$ cat src/rtl/bus_grant_controller.sv
// bus_grant_controller: tenure-based round-robin bus grant controller.
// A grant is held until its owner pulses done or drops req, followed by one
// dead turnaround cycle. The eligible set is req masked by a run-time enable
// mask loaded through the config write port.
// Optional feature: define BUS_GRANT_TIMEOUT_EN to enable the tenure limit
// (config addr 01) that forces release and pulses timeout.
module bus_grant_controller #(
    parameter int NUM_MASTERS = 4,
    parameter int ID_W        = 2
) (
    input  logic                   clk,
    input  logic                   reset,
    input  logic [NUM_MASTERS-1:0] req,
    input  logic [NUM_MASTERS-1:0] done,
    output logic [NUM_MASTERS-1:0] grant,
    output logic                   grant_valid,
    output logic [ID_W-1:0]        grant_id,
    input  logic                   config_wr,
    input  logic [1:0]             config_addr,
    input  logic [7:0]             config_data,
    output logic                   timeout
);

    typedef enum logic [1:0] {
        IDLE,
        GRANT,
        RELEASE
    } state_t;

    state_t                 state;
    logic [ID_W-1:0]        ptr;
    logic [NUM_MASTERS-1:0] mask;
    logic [NUM_MASTERS-1:0] eligible;
    logic                   found;
    logic [ID_W-1:0]        pick;
    logic [NUM_MASTERS-1:0] pick_onehot;
    logic                   owner_release;
    logic [ID_W-1:0]        next_ptr;
    int unsigned            idx;

`ifdef BUS_GRANT_TIMEOUT_EN
    logic [7:0]             limit;
    logic [7:0]             tenure;
`endif

    // Upper config_data bits are only partly consumed for small NUM_MASTERS.
    logic unused_cfg_bits;
    assign unused_cfg_bits = ^config_data;

    assign eligible      = req & mask;
    assign owner_release = done[grant_id] | ~req[grant_id];
    assign next_ptr      = (grant_id == ID_W'(NUM_MASTERS - 1)) ? '0 : grant_id + ID_W'(1);

    // Round-robin pick: first eligible index at or after ptr, wrapping.
    always_comb begin
        found       = 1'b0;
        pick        = '0;
        idx         = 0;
        pick_onehot = '0;
        for (int unsigned i = 0; i < NUM_MASTERS; i++) begin
            idx = (i + 32'(ptr)) % 32'(NUM_MASTERS);
            if (!found && eligible[idx]) begin
                found = 1'b1;
                pick  = ID_W'(idx);
            end
        end
        pick_onehot[pick] = 1'b1;
    end

    // Grant FSM with config registers and registered outputs.
    always_ff @(posedge clk or posedge reset) begin
        if (reset) begin
            state       <= IDLE;
            ptr         <= '0;
            mask        <= '1;
            grant       <= '0;
            grant_valid <= 1'b0;
            grant_id    <= '0;
            timeout     <= 1'b0;
`ifdef BUS_GRANT_TIMEOUT_EN
            limit       <= '0;
            tenure      <= '0;
`endif
        end else begin
            timeout <= 1'b0;
            if (config_wr && config_addr == 2'b00) begin
                mask <= config_data[NUM_MASTERS-1:0];
            end
`ifdef BUS_GRANT_TIMEOUT_EN
            if (config_wr && config_addr == 2'b01) begin
                limit <= config_data;
            end
`endif
            case (state)
                IDLE: begin
                    if (found) begin
                        state       <= GRANT;
                        grant       <= pick_onehot;
                        grant_valid <= 1'b1;
                        grant_id    <= pick;
`ifdef BUS_GRANT_TIMEOUT_EN
                        tenure      <= '0;
`endif
                    end
                end
                GRANT: begin
                    if (owner_release) begin
                        state       <= RELEASE;
                        grant       <= '0;
                        grant_valid <= 1'b0;
                        ptr         <= next_ptr;
                    end
`ifdef BUS_GRANT_TIMEOUT_EN
                    // tenure counts completed grant cycles; expiry fires on the
                    // edge that ends the L-th cycle.
                    else if (limit != 8'd0 && tenure == limit - 8'd1) begin
                        state       <= RELEASE;
                        grant       <= '0;
                        grant_valid <= 1'b0;
                        ptr         <= next_ptr;
                        timeout     <= 1'b1;
                    end else begin
                        tenure <= tenure + 8'd1;
                    end
`endif
                end
                RELEASE: begin
                    state <= IDLE;
                end
                default: begin
                    state <= IDLE;
                end
            endcase
        end
    end

endmodule

$ cat config.mk
export PLATFORM = ihp-sg13g2
export DESIGN_NAME = bus_grant_controller
export DESIGN_NICKNAME = d
export VERILOG_FILES = /design/src/rtl/bus_grant_controller.sv
export SDC_FILE = /design/constraint.sdc
export NUM_CORES = 1
export LEC_CHECK = 0
export BUFFER_PORTS_ARGS = -buffer_cell sg13g2_buf_1
export CORE_AREA = 22 22 93 96
export DETAILED_ROUTE_END_ITERATION = 12
export DIE_AREA = 0 0 115 118
export PLACE_DENSITY = 0.52
export SLEW_MARGIN = 10
export SYNTH_ARGS = -nofsm -noshare
export SYNTH_HDL_FRONTEND = slang
export SYNTH_SLANG_ARGS = --single-unit
$ cat constraint.sdc
create_clock -name clk -period 2.4 [get_ports clk]
set_input_delay 0.12 -clock clk [delete_from_list [all_inputs] [get_ports clk]]
set_output_delay 0.12 -clock clk [all_outputs]
set_load 0.03 [all_outputs]
==> flow_metrics.tcl <==
set metrics [dict create \
    fp.dieW_microns 115 \
    seqCellArea_sq_um 734.8 \
    criticalPathCategory "reg2reg" \
    power_density_nw_per_um2 526.7 \
    min_period_over_period_pct 46.50 \
    ys_seq_elements 15 \
    core-area_sq_um 5068 \
    insertion_delay_ns 0.18 \
    tns_ns 0 \
    route.metal3.wl_microns 1172 \
    crit_family "compound AO/OA/AOI/OAI gates" \
    fin_nets 137 \
    cts_tree "built" \
    hp-class "in2reg" \
    routabilityCongestion 0.5348 \
    final_cell_count_no_fill 115 \
    yosysWarnings 1 \
    worstPathArrival_ns 1.17 \
    cts_buffer_depth 2 \
    grt.total_usage_pct 2.995 \
    hold_ws_ns 0.06499 \
    ctsHoldBuffers 0 \
    vias 659 \
    die_h_microns 118 \
    dp_hpwl_microns 2205 \
    cts-root-buf "buf_4" \
    drc 0 \
    diodes 0 \
    cts_sinks 15 \
    final_antenna_net_count 0 \
    yosysUniqueCellTypes 25 \
    dpl.cell_count 109 \
    cp_slowest_stage_delay_ns 0.24 \
    dieArea_sq_um 13570 \
    cp_num_buf_inv 1 \
    synth_top_cell_by_area "dfrbpq_1" \
    final_cell_mix "buf_1, dfrbpq_1, o21ai_1, inv_1, a21oi_1" \
    syn-num-nets 107 \
    critPathCaptureType "register" \
    clkTransAtPathRegs_ns 0.04 \
    drt_first_pass_iters 4 \
    ioPinCount 29 \
    route.metal4.wl_microns 23 \
    postCtsSetupBuffers 0 \
    rsz0062_at_grt "no" \
    worst_ep_required_time_ns 2.46 \
    ys_seq_area_share_pct 51.40 \
    grt_pass1_vias 703 \
    max_freq_mhz 896.0 \
    vias_per_cell 5.730 \
    drtIter0Drc 16 \
    grt_antenna_before_repair 0 \
    syn_inst 86 \
    start_kind "register" \
    multiInputGateArea_sq_um 627.8 \
    status "complete, no violations" \
    syn_area_sq_um 1430 \
    h-tree-depth 2 \
    crit_fanout 7 \
    slew_headroom_pct 90.26 \
    overflow 0 \
    dpl_cell_area_sq_um 1589 \
    metal2_length_microns 1430 \
    cpMostUsedCell "o21ai_1" \
    routed_wl_microns 2636 \
    portBuffers 23 \
    avgRoutedWirePerCell_microns 22.92 \
    fin_worst_skew_ns 0.001927 \
    drive_gt1_share_pct 9.565 \
    stdcell_area_sq_um 1667 \
    cpMaxStageDelayCell "o21ai_1" \
    synthTopCellsByArea "dfrbpq_1, o21ai_1, a21oi_1, nand2b_1, nand3_1" \
    synth.avg_cell_area_sq_um 16.62 \
    area_growth_pct 16.62 \
    report.final.slew_viol_count 0 \
    cts_made_buffers 5 \
    grt_pass1_wl_microns 4197 \
    worst_slew_pin_slew_ns 0.2441 \
    routed.top_layer "Metal5" \
    setup_viol 0 \
    layout_commonest_cell "buf_1" \
    postCtsResizedCells 0 \
    hold_viol 0 \
    path_cells "nand2b_2, o21ai_1, o21ai_1, buf_1, nand2b_2, o21ai_1" \
    fillers 346 \
    max-cap-violations 0 \
    drv_fanout 0 \
    ir_drop_mv 2.297 \
    rows 19 \
    grt_max_degree 9 \
    power_leakage_nw 216.9 \
    period_minus_slack_ns 1.116 \
    tap_cells 0 \
    synth_top_area_share_pct 51.40 \
    initial_core_util_pct 28.21 \
]
-- layout make-up --
cell class	count	share of cell area, %
Sequential cell	15	44.07
Clock buffer	5	4.353
Timing Repair Buffer	25	10.88
Tie cell	1	0.4353
Clock inverter	1	0.3264
Multi-Input combinational cell	61	37.65
Inverter	7	2.285
-- synth_stat cells --
cell,n
mux4_1,1
nand3b_1,2
nor2b_1,3
dfrbpq_1,15
buf_1,1
nor2_1,6
nand2b_1,6
mux2_1,2
nand2_1,5
xor2_1,1
a22oi_1,3
or2_1,1
inv_1,7
nor2b_2,1
a21o_1,1
nor3_2,1
nand3_1,5
tielo,1
or2_2,1
buf_4,1
nand2b_2,2
o21ai_1,11
and2_1,1
a21oi_1,7
nand2_2,1
-- cell families after synthesis --
group | share of synthesized area, %
and+or+nand+nor | 23.10
AOI/OAI and AO/OA | 14.59
DFF | 51.40
buffers and inverters | 4.188
muxes | 5.203
xor gates and xnor gates | 1.015
other | 0.5077
-- state kept, by name, summed over array words and instances (netlist names) --
name / count
ptr: 2
grant_valid: 1
state: 2
grant: 4
grant_id: 2
mask: 4
-- path summary, 6_finish.rpt --
path | startpoint | endpoint | slack, ns | cells after the start
worst min register to register | grant[3] | grant[3] | 0.29 | 2
min in group asynchronous | reset | mask[3] | 0.31 | 2
worst min-delay path | config_data[3] | mask[3] | 0.06 | 2
worst max register to register | mask[1] | grant[2] | 1.28 | 6
max in group asynchronous | reset | grant_valid | 1.80 | 3
worst max-delay path | mask[1] | grant[2] | 1.28 | 6
-- per-stage QoR --
stage          setup WS, ns  utilization, %  total power [W]
6_report              1.284           32.90        0.0008782
5_1_grt               1.181           32.90        0.0009318
4_1_cts               1.286           32.90        0.0008885
3_5_place_dp          1.277           31.36        0.0007510
3_3_place_gp          1.271           31.36        0.0007506
2_1_floorplan         1.471               -        0.0006887
-- per-layer routing --
metal / vias to the layer above / track usage (%)
Metal4: 2 / 0
Metal5: - / 0
Metal1: 365 / -
Metal3: 12 / 5.011
Metal2: 280 / 7.183
-- power breakdown --
group          switching (W)  internal [W]
sequential         0.0000422      0.000453
clock              0.0000572     0.0000774
combinational       0.000143      0.000105
(Power assumes the default switching activity.)
